File: config.mk
export PLATFORM = asap7
export DESIGN_NAME = timer_ctrl_flat
export DESIGN_NICKNAME = d
export VERILOG_FILES = /design/src/rtl/timer_pkg.sv /design/src/rtl/timer_ctrl_if.sv /design/src/rtl/tcount_core.sv /design/src/rtl/timer_ctrl.sv /design/src/flat_wrapper.sv
export SDC_FILE = /design/constraint.sdc
export NUM_CORES = 1
export LEC_CHECK = 0
export ABC_AREA = 1
export BUFFER_PORTS_ARGS = -buffer_cell BUFx2_ASAP7_75t_R
export CORE_ASPECT_RATIO = 1.4
export CORE_MARGIN = 1
export CORE_UTILIZATION = 55
export CORNER = BC
export CTS_CLUSTER_DIAMETER = 10
export DETAILED_ROUTE_END_ITERATION = 8
export GPL_TIMING_DRIVEN = 0
export PLACE_DENSITY = 0.88
export SYNTH_ARGS = -nofsm -noshare
export SYNTH_HDL_FRONTEND = slang
export SYNTH_SLANG_ARGS = --single-unit
File: constraint.sdc
# times in ps, capacitances in fF
create_clock -name CLK -period 210 [get_ports CLK]
set_input_delay 31.5 -clock CLK [delete_from_list [all_inputs] [get_ports CLK]]
set_output_delay 31.5 -clock CLK [all_outputs]
set_load 5 [all_outputs]
File: src/rtl/timer_pkg.sv
// Shared types for the timer controller: FSM state and auto-reload mode encodings.
package timer_pkg;

  typedef enum logic [1:0] {
    ST_IDLE = 2'd0,
    ST_RUN  = 2'd1,
    ST_DONE = 2'd2
  } state_t;

  typedef enum logic {
    MODE_ONESHOT  = 1'b0,
    MODE_PERIODIC = 1'b1
  } mode_t;

endpackage

File: src/rtl/timer_ctrl_if.sv
// Control/status bundle between the register logic (master) and timer_ctrl (slave).
interface timer_ctrl_if #(
  parameter int unsigned WIDTH      = 4,
  parameter int unsigned PRESCALE_W = 4
);
  logic                  START;
  logic                  STOP;
  logic                  MODE;
  logic                  LOAD_EN;
  logic [WIDTH-1:0]      LOAD_VAL;
  logic [PRESCALE_W-1:0] PRESCALE;
  logic [WIDTH-1:0]      Q;
  logic                  TICK;
  logic                  BUSY;
  logic                  DONE;

  modport master (
    output START, STOP, MODE, LOAD_EN, LOAD_VAL, PRESCALE,
    input  Q, TICK, BUSY, DONE
  );

  modport slave (
    input  START, STOP, MODE, LOAD_EN, LOAD_VAL, PRESCALE,
    output Q, TICK, BUSY, DONE
  );
endinterface

File: src/rtl/tcount_core.sv
// Enabled up-counter built as a T-flip-flop chain with synchronous clear.
module tcount_core #(
  parameter int unsigned WIDTH = 4
) (
  input  logic             CLK,
  input  logic             RST,
  input  logic             EN,
  input  logic             CLR,
  output logic [WIDTH-1:0] Q
);

  logic [WIDTH-1:0] t;

  // Bit i toggles when enabled and every lower bit is already 1.
  always_comb begin : toggle_chain
    logic carry;
    carry = EN;
    for (int unsigned i = 0; i < WIDTH; i++) begin
      t[i]  = carry;
      carry = carry & Q[i];
    end
  end

  always_ff @(posedge CLK or posedge RST) begin
    if (RST)      Q <= '0;
    else if (CLR) Q <= '0;
    else          Q <= Q ^ t;
  end

endmodule

File: src/rtl/timer_ctrl.sv
// Programmable timer: start/stop FSM, prescaler, terminal-count register and
// one-shot / auto-reload sequencing around a tcount_core counter.
module timer_ctrl
  import timer_pkg::*;
#(
  parameter int unsigned WIDTH      = 4,
  parameter int unsigned PRESCALE_W = 4
) (
  input  logic         CLK,
  input  logic         RST,
  timer_ctrl_if.slave  bus
);

  state_t                state, state_n;
  logic [PRESCALE_W-1:0] pcnt, pcnt_n;
  logic [WIDTH-1:0]      term, term_n;
  logic                  tick_r, tick_n;
  logic [WIDTH-1:0]      q;
  logic                  cnt_en, cnt_clr;

  always_ff @(posedge CLK or posedge RST) begin
    if (RST) begin
      state  <= ST_IDLE;
      pcnt   <= '0;
      term   <= '1;
      tick_r <= 1'b0;
    end else begin
      state  <= state_n;
      pcnt   <= pcnt_n;
      term   <= term_n;
      tick_r <= tick_n;
    end
  end

  // STOP outranks START, which outranks any step taken in RUN.
  always_comb begin
    state_n = state;
    pcnt_n  = pcnt;
    term_n  = term;
    tick_n  = 1'b0;
    cnt_en  = 1'b0;
    cnt_clr = 1'b0;

    if (bus.LOAD_EN && (state != ST_RUN))
      term_n = bus.LOAD_VAL;

    if (bus.STOP) begin
      state_n = ST_IDLE;
    end else if (bus.START) begin
      state_n = ST_RUN;
      pcnt_n  = '0;
      cnt_clr = 1'b1;
    end else if (state == ST_RUN) begin
      if (pcnt == bus.PRESCALE) begin
        pcnt_n = '0;
        if (q == term) begin
          tick_n = 1'b1;
          if (bus.MODE == MODE_PERIODIC) cnt_clr = 1'b1;
          else                           state_n = ST_DONE;
        end else begin
          cnt_en = 1'b1;
        end
      end else begin
        pcnt_n = pcnt + PRESCALE_W'(1);
      end
    end
  end

  tcount_core #(.WIDTH(WIDTH)) u_count (
    .CLK (CLK),
    .RST (RST),
    .EN  (cnt_en),
    .CLR (cnt_clr),
    .Q   (q)
  );

  assign bus.Q    = q;
  assign bus.TICK = tick_r;
  assign bus.BUSY = (state == ST_RUN);
  assign bus.DONE = (state == ST_DONE);

endmodule

File: src/flat_wrapper.sv
// flat-port wrapper written by rule: the top's interface ports become plain ports
module timer_ctrl_flat import timer_pkg::*;
#(
  parameter int unsigned WIDTH      = 4,
  parameter int unsigned PRESCALE_W = 4
)
  (CLK, RST, bus_START, bus_STOP, bus_MODE, bus_LOAD_EN, bus_LOAD_VAL, bus_PRESCALE, bus_Q, bus_TICK, bus_BUSY, bus_DONE);
  timer_ctrl_if #(.WIDTH(WIDTH), .PRESCALE_W(PRESCALE_W)) bus_i ();
  input  logic CLK;
  input  logic RST;
  input wire logic [$bits(bus_i.START)-1:0] bus_START;
  input wire logic [$bits(bus_i.STOP)-1:0] bus_STOP;
  input wire logic [$bits(bus_i.MODE)-1:0] bus_MODE;
  input wire logic [$bits(bus_i.LOAD_EN)-1:0] bus_LOAD_EN;
  input wire logic [$bits(bus_i.LOAD_VAL)-1:0] bus_LOAD_VAL;
  input wire logic [$bits(bus_i.PRESCALE)-1:0] bus_PRESCALE;
  output wire logic [$bits(bus_i.Q)-1:0] bus_Q;
  output wire logic [$bits(bus_i.TICK)-1:0] bus_TICK;
  output wire logic [$bits(bus_i.BUSY)-1:0] bus_BUSY;
  output wire logic [$bits(bus_i.DONE)-1:0] bus_DONE;
  assign bus_i.START = bus_START;
  assign bus_i.STOP = bus_STOP;
  assign bus_i.MODE = bus_MODE;
  assign bus_i.LOAD_EN = bus_LOAD_EN;
  assign bus_i.LOAD_VAL = bus_LOAD_VAL;
  assign bus_i.PRESCALE = bus_PRESCALE;
  assign bus_Q = bus_i.Q;
  assign bus_TICK = bus_i.TICK;
  assign bus_BUSY = bus_i.BUSY;
  assign bus_DONE = bus_i.DONE;
  timer_ctrl #(.WIDTH(WIDTH), .PRESCALE_W(PRESCALE_W)) u_core (.CLK(CLK), .RST(RST), .bus(bus_i));
endmodule
File: asap7_excerpts/config.mk
# From asap7/config.mk (excerpt)
# The design's config.mk overrides what is set with ?=.
export DONT_USE_CELLS          = *x1p*_ASAP7* *xp*_ASAP7*
export DONT_USE_CELLS          += SDF* ICG*
export PLACE_DENSITY ?= 0.60
export MIN_ROUTING_LAYER       ?= M2
export MIN_CLK_ROUTING_LAYER   ?= M4
export MAX_ROUTING_LAYER       ?= M7
File: asap7_excerpts/tech.lef
# From asap7/lef/asap7_tech_1x_201209.lef (excerpt)
LAYER M1
  TYPE ROUTING ;
  DIRECTION VERTICAL ;
  PITCH 0.036 ;
  WIDTH 0.018 ;
END M1
LAYER M2
  TYPE ROUTING ;
  DIRECTION HORIZONTAL ;
  WIDTH 0.018 ;
  PITCH 0.045 0.036 ;
END M2
LAYER M3
  TYPE ROUTING ;
  DIRECTION VERTICAL ;
  PITCH 0.036 ;
  WIDTH 0.018 ;
END M3
LAYER M4
  TYPE ROUTING ;
  DIRECTION HORIZONTAL ;
  PITCH 0.048 ;
  WIDTH 0.024 ;
END M4
LAYER M5
  TYPE ROUTING ;
  DIRECTION VERTICAL ;
  PITCH 0.048 ;
  WIDTH 0.024 ;
END M5
LAYER M6
  TYPE ROUTING ;
  DIRECTION HORIZONTAL ;
  PITCH 0.064 ;
  WIDTH 0.032 ;
END M6
LAYER M7
  TYPE ROUTING ;
  DIRECTION VERTICAL ;
  PITCH 0.064 ;
  WIDTH 0.032 ;
  TYPE ROUTING ;
  DIRECTION VERTICAL ;
END M7
# From asap7/lef/asap7sc7p5t_28_R_1x_220121a.lef (excerpt)
SITE asap7sc7p5t
  CLASS CORE ;
  SIZE 0.054 BY 0.270 ;
END asap7sc7p5t
File: asap7_excerpts/setRC.tcl
# From asap7/setRC.tcl (excerpt)
# kohm/um and fF/um, for estimates until the routed wires are extracted.
set_layer_rc -layer M2 -resistance 4.62311E-02 -capacitance 1.84542E-01
set_layer_rc -layer M3 -resistance 3.63251E-02 -capacitance 1.53955E-01
set_layer_rc -layer M4 -resistance 2.03083E-02 -capacitance 1.89434E-01
set_layer_rc -layer M5 -resistance 1.93005E-02 -capacitance 1.71593E-01
set_layer_rc -layer M6 -resistance 1.18619E-02 -capacitance 1.76146E-01
set_layer_rc -layer M7 -resistance 1.25311E-02 -capacitance 1.47030E-01
set_wire_rc -signal -resistance 3.23151E-02 -capacitance 1.73323E-01
set_wire_rc -clock -resistance 5.13971E-02 -capacitance 1.44549E-01
File: asap7_excerpts/cells.lib
/* Excerpt of the cell library that the flow read, with its values unchanged. Cells: for some kinds
   of gate, the type with the most total area after synthesis of run 1. Some cells of the worst
   setup path after layout of run 1 are included. Delay tables are given for some arcs of that path.
   All files have the units and conditions of the first. Other cells, attributes and tables are
   omitted. */
/* asap7/lib/NLDM/asap7sc7p5t_AO_RVT_FF_nldm_211120.lib.gz */
library (asap7sc7p5t_AO_RVT_FF_nldm_211120) {
  delay_model : table_lookup;
  capacitive_load_unit (1,ff);
  leakage_power_unit : "1pW";
  time_unit : "1ps";
  voltage_unit : "1V";
  nom_temperature : 0;
  nom_voltage : 0.77;
  operating_conditions (PVT_0P77V_0C) {
    process : 1;
    temperature : 0;
    voltage : 0.77;
  }
  lu_table_template (delay_template_7x7_x1) {
    variable_1 : input_net_transition;
    variable_2 : total_output_net_capacitance;
  }
  cell (AOI21x1_ASAP7_75t_R) {
    area : 0.11664;
    pin (Y) {
      direction : output;
      function : "(!A1 * !B) + (!A2 * !B)";
      timing () {
        related_pin : "A1";
        timing_sense : negative_unate;
        timing_type : combinational;
        cell_rise (delay_template_7x7_x1) {
          index_1 ("5, 10, 20, 40, 80, 160, 320");
          index_2 ("0.36, 0.72, 1.44, 2.88, 5.76, 11.52, 23.04");
          values ( \
            "5.96814, 7.00437, 8.97875, 12.7661, 20.1556, 34.7842, 63.9627", \
            "6.90835, 8.06032, 10.0689, 13.8955, 21.3279, 36.0135, 65.1987", \
            "8.19471, 9.52115, 11.8893, 16.1288, 23.6446, 38.3999, 67.5834", \
            "10.0914, 11.7436, 14.5985, 19.5889, 28.0893, 42.9824, 72.2318", \
            "12.8026, 14.9031, 18.5292, 24.7752, 35.0048, 51.9836, 82.2085", \
            "16.9301, 19.694, 24.4606, 32.3027, 45.0723, 65.3918, 100.019", \
            "23.0616, 26.7893, 33.0203, 43.1364, 59.5542, 85.3671, 126.967" \
          );
        }
      }
    }
    pin (A1) {
      direction : input;
      capacitance : 1.23979;
    }
    pin (A2) {
      direction : input;
      capacitance : 1.08977;
    }
    pin (B) {
      direction : input;
      capacitance : 1.24162;
    }
  }
}
/* asap7/lib/NLDM/asap7sc7p5t_SIMPLE_RVT_FF_nldm_211120.lib.gz */
library (asap7sc7p5t_SIMPLE_RVT_FF_nldm_250407) {
  lu_table_template (delay_template_7x7) {
    variable_1 : input_net_transition;
    variable_2 : total_output_net_capacitance;
  }
  cell (NAND2x1_ASAP7_75t_R) {
    area : 0.08748;
    cell_leakage_power : 73.0228;
    leakage_power () {
      value : 73.0228;
    }
    pin (Y) {
      direction : output;
      function : "(!A) + (!B)";
    }
    pin (A) {
      direction : input;
      capacitance : 1.07898;
    }
    pin (B) {
      direction : input;
      capacitance : 1.08055;
    }
  }
  cell (NOR2x1_ASAP7_75t_R) {
    area : 0.08748;
    cell_leakage_power : 45.8729;
    leakage_power () {
      value : 45.8729;
    }
    pin (Y) {
      direction : output;
      function : "(!A * !B)";
      timing () {
        related_pin : "B";
        timing_sense : negative_unate;
        timing_type : combinational;
        cell_rise (delay_template_7x7) {
          index_1 ("5, 10, 20, 40, 80, 160, 320");
          index_2 ("0.72, 1.44, 2.88, 5.76, 11.52, 23.04, 46.08");
          values ( \
            "5.97304, 7.93538, 11.7201, 19.1487, 33.8854, 63.3077, 122.093", \
            "7.35075, 9.4301, 13.2457, 20.7021, 35.4657, 64.9064, 123.721", \
            "9.11875, 11.9025, 16.3684, 23.8618, 38.6546, 68.128, 126.977", \
            "11.4874, 15.1058, 20.9371, 30.0901, 45.1159, 74.5354, 133.43", \
            "14.5919, 19.3293, 27.0275, 39.0425, 57.5385, 87.6138, 146.398", \
            "18.7822, 24.9336, 34.8863, 50.7146, 75.1764, 112.421, 172.605", \
            "24.3169, 32.3296, 45.2711, 65.9873, 98.0907, 147.468, 222.148" \
          );
        }
      }
    }
    pin (A) {
      direction : input;
      capacitance : 1.08944;
    }
    pin (B) {
      direction : input;
      capacitance : 1.10419;
    }
  }
  cell (XOR2x2_ASAP7_75t_R) {
    area : 0.16038;
    cell_leakage_power : 157.72;
    leakage_power () {
      value : 157.72;
    }
    pin (Y) {
      direction : output;
      function : "(A * !B) + (!A * B)";
    }
    pin (A) {
      direction : input;
      capacitance : 0.995826;
    }
    pin (B) {
      direction : input;
      capacitance : 1.08174;
    }
  }
}
/* asap7/lib/NLDM/asap7sc7p5t_SEQ_RVT_FF_nldm_220123.lib */
library (asap7sc7p5t_SEQ_RVT_FF_nldm_220123) {
  lu_table_template (delay_template_7x7) {
    variable_1 : input_net_transition;
    variable_2 : total_output_net_capacitance;
  }
  cell (DFFASRHQNx1_ASAP7_75t_R) {
    area : 0.37908;
    leakage_power () {
      value : 190.671;
    }
    pin (QN) {
      direction : output;
      function : "IQN";
      timing () {
        related_pin : "CLK";
        timing_sense : non_unate;
        timing_type : rising_edge;
        cell_fall (delay_template_7x7) {
          index_1 ("5, 10, 20, 40, 80, 160, 320");
          index_2 ("0.72, 1.44, 2.88, 5.76, 11.52, 23.04, 46.08");
          values ( \
            "36.5224, 40.4407, 46.7566, 56.3899, 71.9257, 99.6584, 153.253", \
            "38.0546, 41.9779, 48.2945, 57.9249, 73.4601, 101.169, 154.744", \
            "40.8568, 44.7739, 51.0991, 60.73, 76.2625, 103.966, 157.508", \
            "45.0069, 48.9207, 55.2367, 64.8754, 80.4174, 108.155, 161.747", \
            "50.5199, 54.4289, 60.7485, 70.3828, 85.9414, 113.695, 167.257", \
            "57.7569, 61.6462, 67.9493, 77.5765, 93.1119, 120.851, 174.49", \
            "66.8251, 70.6945, 76.9778, 86.5942, 102.135, 129.85, 183.41" \
          );
        }
      }
    }
    pin (CLK) {
      direction : input;
      capacitance : 0.503152;
    }
    pin (D) {
      direction : input;
      capacitance : 0.623429;
    }
    pin (RESETN) {
      direction : input;
      capacitance : 0.802909;
    }
    pin (SETN) {
      direction : input;
      capacitance : 1.16446;
    }
    ff (IQN,IQNN) {
      clear : "!SETN";
      clocked_on : "CLK";
      next_state : "!D";
      preset : "!RESETN";
    }
  }
}
Use of the excerpt's cells after synthesis of run 1:

Cells by type
* DFFASRHQNx1: count 15, area of all instances 5.686 µm²
* XOR2x2: count 9, area of all instances 1.443 µm²
* NOR2x1: count 14, area of all instances 1.225 µm²
* NAND2x1: count 7, area of all instances 0.612 µm²
* AOI21x1: count 3, area of all instances 0.350 µm²
* types not in the excerpt (16): count 50, area of all instances 4.709 µm²
* all cells: count 98, area of all instances 14.026 µm²

Slew, load and delay along the final worst setup path of run 1:

Loads are pin plus wire capacitance. Wire resistance can move a delay away from a plain table lookup.

* kind: register to register
* launch clock arrival: 32.4 ps

Arcs
* DFFASRHQNx1: pins CLK->QN, edge in and out rise->fall, input wire delay 0.0 ps, input transition 21.0 ps, output load 5.37 fF, cell delay 59.0 ps, arrival at the output 91.4 ps
* XOR2x2: pins B->Y, edge in and out fall->rise, input wire delay 1.1 ps, input transition 41.0 ps, output load 2.07 fF, cell delay 34.0 ps, arrival at the output 126.6 ps
* NOR2x2: pins A->Y, edge in and out rise->fall, input wire delay 0.1 ps, input transition 11.4 ps, output load 2.46 fF, cell delay 10.0 ps, arrival at the output 136.7 ps
* AOI21x1: pins A1->Y, edge in and out fall->rise, input wire delay 0.3 ps, input transition 11.3 ps, output load 2.92 fF, cell delay 14.2 ps, arrival at the output 151.2 ps
* NAND3x1: pins C->Y, edge in and out rise->fall, input wire delay 0.2 ps, input transition 23.7 ps, output load 1.83 fF, cell delay 11.3 ps, arrival at the output 162.7 ps
* NOR2x1: pins B->Y, edge in and out fall->rise, input wire delay 0.1 ps, input transition 15.1 ps, output load 4.15 fF, cell delay 18.0 ps, arrival at the output 180.9 ps
* NOR2x1: pins B->Y, edge in and out rise->fall, input wire delay 0.3 ps, input transition 31.1 ps, output load 1.61 fF, cell delay 13.6 ps, arrival at the output 194.8 ps
* NOR3x1: pins B->Y, edge in and out fall->rise, input wire delay 0.2 ps, input transition 15.8 ps, output load 0.88 fF, cell delay 10.9 ps, arrival at the output 205.9 ps

* arrival time: 205.9 ps
* required time: 231.6 ps
* path slack: 25.6 ps

==> results of run 1 <==
[metal layers]
layer,GRT usage (%),share of wire (%)
M4,2.72,9.8
M3,13.6,53
M7,0,0
M5,3.97,5.8
M2,12.1,31
M6,0,0
[registers in the layout, indices dropped and copies added, names as in the netlist]
name / cells
u_core.pcnt: 4
u_core.term: 4
u_core.u_count.Q: 4
u_core.state: 2
u_core.bus.TICK: 1
[power by group]
| part | internal [uW] | switching, uW | leakage, uW | total [uW] |
|---|---|---|---|---|
| clock network | 51.3 | 36.9 | 0.000359 | 88.2 |
| logic | 53.2 | 54.7 | 0.00670 | 108 |
| registers | 94.1 | 14.2 | 0.00163 | 108 |
| total | 199 | 106 | 0.00868 | 304 |
[cell type report]
type                            instances  area (um2)
Clock buffer                            4       0.452
Fill cell                             128        6.11
Inverter                               17       0.816
Multi-Input combinational cell         65        7.48
Sequential cell                        15        5.69
Tap cell                               42        1.22
Tie cell                               15       0.656
Timing Repair Buffer                   20        1.46
[through the flow]
stage	power (uW)	hold slack, ps	util (%)
after floorplan	204	36.4	-
after global placement	216	47.9	72.5
after detailed placement	219	48.1	72.5
after CTS	307	9.58	74.4
after global routing	315	7.87	74.4
final	304	10.1	74.4
[cell usage in the layout (no fill, tap or decap)]
cell,Yosys,layout
BUFx2,0,23
DFFASRHQNx1,15,15
TIEHIx1,1,15
NOR2x1,14,14
INVx1,13,13
XOR2x2,9,9
NAND2x1,7,7
OA21x2,5,5
NAND2x2,3,3
AO21x2,3,3
AND3x1,3,3
AO21x1,3,3
AND2x2,3,3
INVx2,3,3
NOR2x2,3,3
AOI21x1,3,3
NOR3x1,3,3
NAND3x1,3,3
INVx3,1,1
XOR2x1,1,1
AND4x2,1,1
OAI21x1,1,1
BUFx12,0,1
[cells by family after synthesis]
logic type      count (synthesis)  share of synthesized area, %
buf+inv                        17                          5.82
compound gates                 15                          11.0
xor+xnor                       10                          11.5
other cells                     1                         0.312
flops                          15                          40.5
simple gates                   40                          30.8
[worst paths after layout]
kind	endpoint	slack (ps)	cells past startpoint
max	u_core.u_count.Q[2]$_DFF_PP0_	26	7
min	u_core.term[3]$_DFFE_PP1P_	10	2
max reg2reg	u_core.u_count.Q[2]$_DFF_PP0_	26	7
min reg2reg	u_core.state[1]$_DFFE_PP0P_	49	1
max in group asynchronous	u_core.term[0]$_DFFE_PP1P_	148	2
min in group asynchronous	u_core.u_count.Q[2]$_DFF_PP0_	17	2
==> impl_results.md, run 1 <==
- Maxcap violations: 0
- Hpwl dp: 188 um
- Clock latency on the worst-skew pair: 33 ps
- DP Worst Slack: 28.3 ps
- # DRC: 0
- Cts repair resizes: 0
- Cell Count, Final, Fillers Out: 178
- Die H: 7.97 um
- Area grow syn2layout: 26.7%
- Register area share after synthesis: 40.5%
- RSZ-0062 raised after global routing: no
- Cells after DPL: 174
- Top cells by count, synth: DFFASRHQNx1, NOR2x1, INVx1
- Crit path DAT: 206 ps
- Ys Warns: 1
- Mean area per synthesized cell: 0.143 um2
- Final std cell area, no fill: 17.8 um2
- Worst Path Required: 232 ps
- Placement Rows: 21
- Worst Skew: 2.59 ps
- Crit path top cell by count: NOR2x1
- Top cell type's share of synthesized area: 40.5%
- Post-synth cell types: 21
- Pwr/cell area: 17100 nW/um2
- Critical-path top delay cell: DFFASRHQNx1
- R2r startpoint: u_core.u_count.Q[2]$_DFF_PP0_
- Cell taking the most area after synthesis: DFFASRHQNx1
- Initial Util: 58.7%
- Slew margin rel.: 68.8%
- Largest net degree at the start of global routing: 16
- Status: completed
- Buf/Inv on CP: 0
- Crit end category: flip-flop
- CP Class: reg -> reg
- GR Overflow Total: 0
- CTS sink count: 15
- Ys flop type: DFFASRHQNx1
- Critical Path Max Stage Delay: 59 ps
- # hold bufs at CTS: 0
- LEAKAGE: 0.00868 uW
- Fraction of layout cells with a size suffix above 1: 40.4%
- DR vias/cell: 5.19
- Max clock buf depth: 2
- Root Buffer: BUFx2
- CP startpoint kind: flip-flop
- CTS tree: done
- H-tree lvl count: 1
- Buffers on Ports: 20
- Final hold violation count: 0
- Placement Cell Area: 17.3 um2
- WL final: 225 um
- VDD IR max: 5810 uV
- Routed wl M4: 22 um
- Via count: 923
- First-pass GRT wire length: 386 um
- Final max-slew violation count: 0
- Hold WC Path Type: in -> reg
- Synth area leaders: DFFASRHQNx1, XOR2x2, NOR2x1, NAND2x1, INVx1
- F_max: 5420 MHz
- Clock slew seen by the registers of the worst setup and hold paths: 21 ps
- First-pass detailed-route iteration total: 2
- DIE AREA: 50.0 um2
- Post-route ant nets: 0
- Final Critical Period: 184 ps
- Cells after synthesis: 98
- DRT iter0 DRCs: 6
- TritonCTS Buffers: 3
- Routability Congestion: 0.492
- Hold path start: bus_LOAD_VAL[3]
- Total Routing Usage GR: 6.57%
- CORE AREA: 23.9 um2
- Nets: 151
- Worst Tran Pin Value: 99.9 ps
- CP Launch Point: u_core.u_count.Q[2]$_DFF_PP0_
- CP Cell Sequence: XOR2x2, NOR2x2, AOI21x1, NAND3x1, NOR2x1, NOR2x1, NOR3x1
- DR WL M3: 119 um
- Asr flop ratio synth: 100%
- Final setup viols: 0
- Routed M2 length: 70 um
- #FFs+latches synth: 15
- Syn Std Cell Area: 14.0 um2
- Vias in the first global route: 971
- Antenna cells: 0
- Die Wd: 6.27 um
- CP max FO: 4
- Post-CTS Setup Bufs: 0
- Top-count cell post-synth: DFFASRHQNx1
- PnR worst setup slack: 25.6 ps
- Setup_tns: 0 ps
- Wire length per cell: 1.26 um
- I/O pin count: 21
- Period utilization: 87.8%
- Worst path top cell family by delay: simple AND/OR/NAND/NOR gates
No activity file was read; power rests on OpenSTA's default activity.
==> inputs of run 2 (changes only) <==
--- a/config.mk
+++ b/config.mk
@@ -6,15 +6,14 @@
 export NUM_CORES = 1
 export LEC_CHECK = 0
 export ABC_AREA = 1
-export BUFFER_PORTS_ARGS = -buffer_cell BUFx2_ASAP7_75t_R
-export CORE_ASPECT_RATIO = 1.4
 export CORE_MARGIN = 1
-export CORE_UTILIZATION = 55
+export CORE_UTILIZATION = 56
 export CORNER = BC
 export CTS_CLUSTER_DIAMETER = 10
 export DETAILED_ROUTE_END_ITERATION = 8
+export DONT_BUFFER_PORTS = 1
 export GPL_TIMING_DRIVEN = 0
-export PLACE_DENSITY = 0.88
+export PLACE_DENSITY = 0.82
 export SYNTH_ARGS = -nofsm -noshare
 export SYNTH_HDL_FRONTEND = slang
 export SYNTH_SLANG_ARGS = --single-unit
==> impl_results.md, run 2 (synthesized netlist as in run 1, its figures left out) <==
- Die Wd: 7.00 um (+12%)
- Antenna cells: 0 (unchanged)
- Crit end category: flip-flop
- Setup_tns: 0 ps (unchanged)
- Area grow syn2layout: 17.2%
- DIE AREA: 49.1 um2 (-1.8%)
- Worst Path Required: 230 ps (-2 ps)
- Total Routing Usage GR: 5.59% (-0.99 points)
- H-tree lvl count: 1 (unchanged)
- Status: completed
- Final Critical Period: 191 ps (+6.66 ps)
- CTS tree: done
- RSZ-0062 raised after global routing: no
- Final max-slew violation count: 0 (unchanged)
- Sequential power share: 36.5% (+0.9 points)
- Final setup viols: 0 (unchanged)
- Nets: 135 (-11%)
- Placement Rows: 18 (-14%)
- Via count: 820 (-11%)
- TritonCTS Buffers: 3 (unchanged)
- Hpwl dp: 170 um (-9.9%)
- Period utilization: 91.0% (+3.2 points)
- Worst Skew: 3.07 ps (+0.474 ps)
- Internal: 195 uW (-1.9%)
- CP startpoint kind: flip-flop
- DR vias/cell: 5.26 (+1.4%)
- Fill count: 129 (+0.78%)
- # DRC: 0 (unchanged)
- Final core occ: 68.1% (-6.4 points)
- Routability Congestion: 0.497 (+0.91%)
- Buf/Inv on CP: 1 (+1)
- Worst Tran Pin Value: 96.2 ps (-3.62 ps)
- Clock slew seen by the registers of the worst setup and hold paths: 19 ps (-2 ps)
- P_sw: 101 uW (-4.2%)
- CP Class: reg -> reg
- Maxcap violations: 0 (unchanged)
- Vias in the first global route: 850 (-12%)
- Die H: 7.00 um (-12%)
- CP Cell Sequence: NAND2x2, INVx1, NAND2x1, NOR2x2, NAND3x1, NOR2x1, NOR3x1
- Comb power frac: 34.0% (-1.5 points)
- Largest net degree at the start of global routing: 16 (unchanged)
- Initial Util: 58.1% (-0.64 points)
- Clock latency on the worst-skew pair: 32 ps (about the same)
- I/O pin count: 21 (unchanged)
- Worst path top cell family by delay: simple AND/OR/NAND/NOR gates
- Critical Path Max Stage Delay: 56 ps (-3 ps)
- LEAKAGE: 0.00784 uW (-9.7%)
- Clock power frac: 29.5% (+0.5 points)
- WL final: 204 um (-9.3%)
- Wire length per cell: 1.31 um (+3.5%)
- Buffers on Ports: 0 (-100%)
- Max clock buf depth: 2 (unchanged)
- Fraction of layout cells with a size suffix above 1: 32.5% (-7.9 points)
- Switch share: 34.2% (-0.54 points)
- Slew margin rel.: 69.9% (+1.1 points)
- CTS sink count: 15 (unchanged)
- Final hold violation count: 0 (unchanged)
- Pwr/cell area: 18000 nW/um2 (+5.3%)
- Post-CTS Setup Bufs: 0 (unchanged)
- Hold WC Path Type: in -> reg
- CORE AREA: 24.1 um2 (+1.1%)
- GR Overflow Total: 0 (unchanged)
- VDD IR max: 6050 uV (+4.1%)
- Post-route ant nets: 0 (unchanged)
- Crit path DAT: 211 ps (+5 ps)
- Critical-path top delay cell: DFFASRHQNx1
- Root Buffer: BUFx2
- First-pass detailed-route iteration total: 2 (unchanged)
- CP max FO: 4 (unchanged)
- F_max: 5240 MHz (-3.5%)
- Worst hold slack: 4.37 ps (-5.68 ps)
- DRT iter0 DRCs: 1 (-5)
- First-pass GRT wire length: 344 um (-11%)
- Most frequent cells in the layout: DFFASRHQNx1, TIEHIx1, NOR2x1
- Largest registers: u_core.pcnt x4, u_core.term x4, u_core.u_count.Q x4
run 2: area by class of cell:
type	count	area [um2]	area share (%)
inverter	17	0.816	4.97
multi-input combinational	65	7.48	45.5
tap	36	1.05	6.39
timing repair buffer	4	0.292	1.77
tie	15	0.656	3.99
clock buffer	4	0.452	2.75
sequential	15	5.69	34.6
run 2: worst paths after layout:
path | from | cells past startpoint | to | slack (ps)
max | u_core.state[1]$_DFFE_PP0P_ | 7 | u_core.u_count.Q[2]$_DFF_PP0_ | 19
min reg2reg | u_core.state[1]$_DFFE_PP0P_ | 1 | u_core.state[1]$_DFFE_PP0P_ | 49
min | bus_STOP | 2 | u_core.state[0]$_DFFE_PP0P_ | 4
max in group asynchronous | RST | 1 | u_core.term[0]$_DFFE_PP1P_ | 161
max reg2reg | u_core.state[1]$_DFFE_PP0P_ | 7 | u_core.u_count.Q[2]$_DFF_PP0_ | 19
min in group asynchronous | RST | 1 | u_core.pcnt[3]$_DFFE_PP0P_ | 5
run 2: metal layers:
layer / wire, um / up-vias / global-route usage, %
M7: 0 / - / 0
M2: 65 / 438 / 9.62
M3: 109 / 38 / 12.3
M5: 10 / 0 / 2.24
M6: 0 / 0 / 0
M4: 19 / 16 / 3.12
M1: - / 328 / -
run 2: what timing repair did:
action	4_1_cts	5_1_grt
hold buffers	3	1
endpoints found under the setup margin	0	0
hold endpoints to repair	3	1
gates resized for setup	0	0
run 2: power groups by stage:
stage,logic (uW),registers (uW),clock network [uW]
floorplan,94.7,109,0
global placement,98.3,110,0
detailed placement,99.6,111,0
CTS,101,108,86.9
global route,106,109,90.6
finish,101,108,87.4
run 2: per-stage QoR:
step                instance area [um2]  setup slack (ps)  power, uW  std cells
finish                             16.4              19.0        296        156
global route                       16.4              11.9        306        156
CTS                                16.4              17.7        296        155
detailed placement                 15.7              20.2        210        148
global placement                   15.7              23.6        208        148
floorplan                          14.6              31.9        204        112
==> inputs of run 3 (changes only) <==
--- a/config.mk
+++ b/config.mk
@@ -16,4 +16,6 @@
 export PLACE_DENSITY = 0.82
 export SYNTH_ARGS = -nofsm -noshare
 export SYNTH_HDL_FRONTEND = slang
+export SYNTH_HIERARCHICAL = 1
+export SYNTH_MINIMUM_KEEP_SIZE = 0
 export SYNTH_SLANG_ARGS = --single-unit
==> impl_results.md, run 3 <==
- Main combinational cell family by area after synthesis: simple AND/OR/NAND/NOR gates
- Fraction of layout cells with a size suffix above 1: 41.2% (+8.7 points)
- TritonCTS Buffers: 3 (unchanged)
- Cells after synthesis: 117 (+19%)
- Top-count cell post-synth: NAND2x1
- Hold WC Path Type: in -> async
- Crit end category: flip-flop
- Slew margin rel.: 75.2% (+5.2 points)
- Critical Path Max Stage Delay: 52 ps (-4 ps)
- Worst Path Required: 232 ps (+2 ps)
- Maxcap violations: 0 (unchanged)
- Hpwl dp: 196 um (+15%)
- Nets: 163 (+21%)
- F_max: 4740 MHz (-9.4%)
- DIE AREA: 56.2 um2 (+15%)
- H-tree lvl count: 1 (unchanged)
- Total Routing Usage GR: 5.83% (+0.25 points)
- Critical-path top delay cell: DFFASRHQNx1
- Clock slew seen by the registers of the worst setup and hold paths: 21 ps (+2 ps)
- Pwr/cell area: 19900 nW/um2 (+11%)
- Cell Count, Final, Fillers Out: 188 (+21%)
- Largest registers: u_core/pcnt x4, u_core/term x4, u_core/u_count/Q x4
- Mean area per synthesized cell: 0.145 um2 (+1.1%)
- Crit path DAT: 232 ps (+22 ps)
- Top cell type's share of synthesized area: 33.6% (-6.9 points)
- Worst Skew: 2.32 ps (-0.746 ps)
- Placement Rows: 20 (+2)
- #FFs+latches synth: 15 (unchanged)
- Post-route ant nets: 0 (unchanged)
- Post-synthesis xor/xnor area fraction: 17.3% (+5.8 points)
- Buf/Inv on CP: 1 (unchanged)
- CP Launch Point: u_core/u_count/Q[1]$_DFF_PP0_
- WL final: 253 um (+24%)
- CTS tree: done
- Asr flop ratio synth: 100% (unchanged)
- Total power: 406 uW (+37%)
- Synth area leaders: DFFASRHQNx1, NAND2x1, XOR2x2, NOR2x1, XNOR2x2
- Final core occ: 69.2% (+1.2 points)
- Die Wd: 7.50 um (+7.0%)
- Most frequent cells in the layout: NAND2x1, DFFASRHQNx1, TIEHIx1
- Area grow syn2layout: 20.4%
- Max clock buf depth: 2 (unchanged)
- Register area share after synthesis: 33.6% (-6.9 points)
- I/O pin count: 21 (unchanged)
- Worst path top cell family by delay: simple AND/OR/NAND/NOR gates
- First-pass detailed-route iteration total: 1 (-1)
- DR vias/cell: 5.44 (+3.4%)
- # DRC: 0 (unchanged)
- Cells after DPL: 170 (+15%)
- Most common cell after layout, fill and taps aside: NAND2x1
- Ys Warns: 34 (+33)
- Ys flop type: DFFASRHQNx1
- Via count: 1022 (+25%)
- CP Class: reg -> reg
- CORE AREA: 29.5 um2 (+22%)
- Cell taking the most area after synthesis: DFFASRHQNx1
- Post-synth cell types: 26 (+24%)
- Initial Util: 57.5% (-0.62 points)
- Die H: 7.50 um (+7.0%)
- Vias in the first global route: 1020 (+20%)
- Routability Congestion: 0.496 (-0.14%)
- First-pass GRT wire length: 425 um (+24%)
- RSZ-0062 raised after global routing: yes
- PnR worst setup slack: -0.812 ps (-19.8 ps)
- Root Buffer: BUFx2
- Violated checks: negative setup slack
- Top cells by count, synth: NAND2x1, DFFASRHQNx1, NOR2x1
- DRT iter0 DRCs: 0 (-1)
- CTS sink count: 15 (unchanged)
- CP Cell Sequence: INVx3, XNOR2x2, NOR2x1, NAND2x1, AND3x4, NAND2x2, NOR3x2, AND2x4, NOR2x2
- Wire length per cell: 1.35 um (+2.9%)
- Period utilization: 100% (+9.4 points)
- CP startpoint kind: flip-flop
- R2r startpoint: u_core/u_count/Q[1]$_DFF_PP0_
- Clock latency on the worst-skew pair: 32 ps (about the same)
- Worst Tran Pin Value: 79.5 ps (-16.7 ps)
- Final Critical Period: 211 ps (+19.8 ps)
- VDD IR max: 11900 uV (+97%)
- Final max-slew violation count: 0 (unchanged)
- Syn Std Cell Area: 16.9 um2 (+21%)
- Final setup viols: 1 (+1)
- Simple-gate area share of the yosys netlist: 33.2% (+2.4 points)
- CP max FO: 4 (unchanged)
- Buffers on Ports: 0 (unchanged)
- Compound-cell area share of the yosys netlist: 9.39% (-1.6 points)
- Largest net degree at the start of global routing: 12 (-4)
- Status: finished with violations
- GR Overflow Total: 0 (unchanged)
- Fill count: 153 (+19%)
- LEAKAGE: 0.0116 uW (+48%)
- Adder-Cell Fraction of Synth Area: 0% (unchanged)
- Final hold violation count: 0 (unchanged)
- Antenna cells: 0 (unchanged)
run 3: cell count changes in the layout (fill, tap and decap cells not counted), sizes merged:
| cell | previous run | this run |
|---|---|---|
| AOI21 | 3 | 2 |
| BUF | 8 | 20 |
| AO21 | 6 | 3 |
| XNOR2 | 0 | 8 |
| OR2 | 0 | 1 |
| AND4 | 1 | 0 |
| OAI21 | 1 | 5 |
| AND2 | 3 | 2 |
| NAND3 | 3 | 2 |
| NOR2 | 17 | 20 |
| NAND2 | 10 | 20 |
| AND3 | 3 | 4 |
| NOR3 | 3 | 2 |
| INV | 17 | 14 |
run 3: path summary, 6_finish.rpt:
path	end	slack, ps	cells past startpoint
max	u_core/u_count/Q[3]$_DFF_PP0_	-0.8	9
min	u_core/u_count/Q[0]$_DFF_PP0_	7	3
max reg2reg	u_core/u_count/Q[3]$_DFF_PP0_	-0.8	9
min reg2reg	u_core/state[1]$_DFFE_PP0P_	49	1
max in group asynchronous	u_core/term[2]$_DFFE_PP1P_	158	2
min in group CLK	u_core/pcnt[3]$_DFFE_PP0P_	8	3
run 3: worst reg2reg max path, stage delays in order (launching register included):
cell and delay, ps:
DFFASRHQNx1 52, INVx3 19, XNOR2x2 29, NOR2x1 9
NAND2x1 13, AND3x4 26, NAND2x2 13, NOR3x2 16
AND2x4 18, NOR2x2 6
run 3: layer usage:
layer	wire (um)	vias to the layer above	global-route usage (%)
M7	0	-	0
M2	93	565	11.0
M5	15	0	2.59
M1	-	397	-
M6	0	0	0
M3	127	40	12.4
M4	16	20	2.47
run 3: repair_timing:
| action | 4_1_cts | 5_1_grt |
|---|---|---|
| hold buffers | 7 | 1 |
| setup buffers | 2 | 4 |
| hold endpoints to repair | 9 | 2 |
| setup endpoints to repair | 4 | 1 |
| gates resized for setup | 0 | 2 |
| pin swaps | 0 | 4 |
run 3: per-stage QoR:
| stage | worst slack (ps) | TNS (ps) | area [um2] | hold WS (ps) |
|---|---|---|---|---|
| floorplan | -3.66 | -3.66 | 17.5 | 26.8 |
| global placement | -11.8 | -30.6 | 18.7 | 29.2 |
| detailed placement | -14.1 | -39.5 | 18.7 | 29.2 |
| CTS | 1.95 | 0 | 19.8 | 0.757 |
| global route | -3.77 | -8.05 | 20.4 | 6.44 |
| finish | -0.812 | -0.812 | 20.4 | 7.16 |
run 3: final cells by class:
class	count	area, um2	area share (%)
buffer	2	0.292	1.43
sequential	15	5.69	27.9
inverter	14	0.773	3.79
tap	40	1.17	5.72
multi-input combinational	84	10.2	50.3
tie	15	0.656	3.22
timing repair buffer	14	1.11	5.44
clock buffer	4	0.452	2.22
run 3: report_power, final:
part	internal [uW]	switching (uW)
Sequential	102	22.3
Combinational	99.8	94.2
Clock	51.3	36.7
run 3: cell families (layout without fill, tap and decap cells):
group	after synthesis	after routing
AO/OA/AOI/OAI	15	15
XOR/XNOR	18	18
buffers and inverters	16	34
flip-flops	15	15
other	2	15
AND/OR/NAND/NOR	51	51
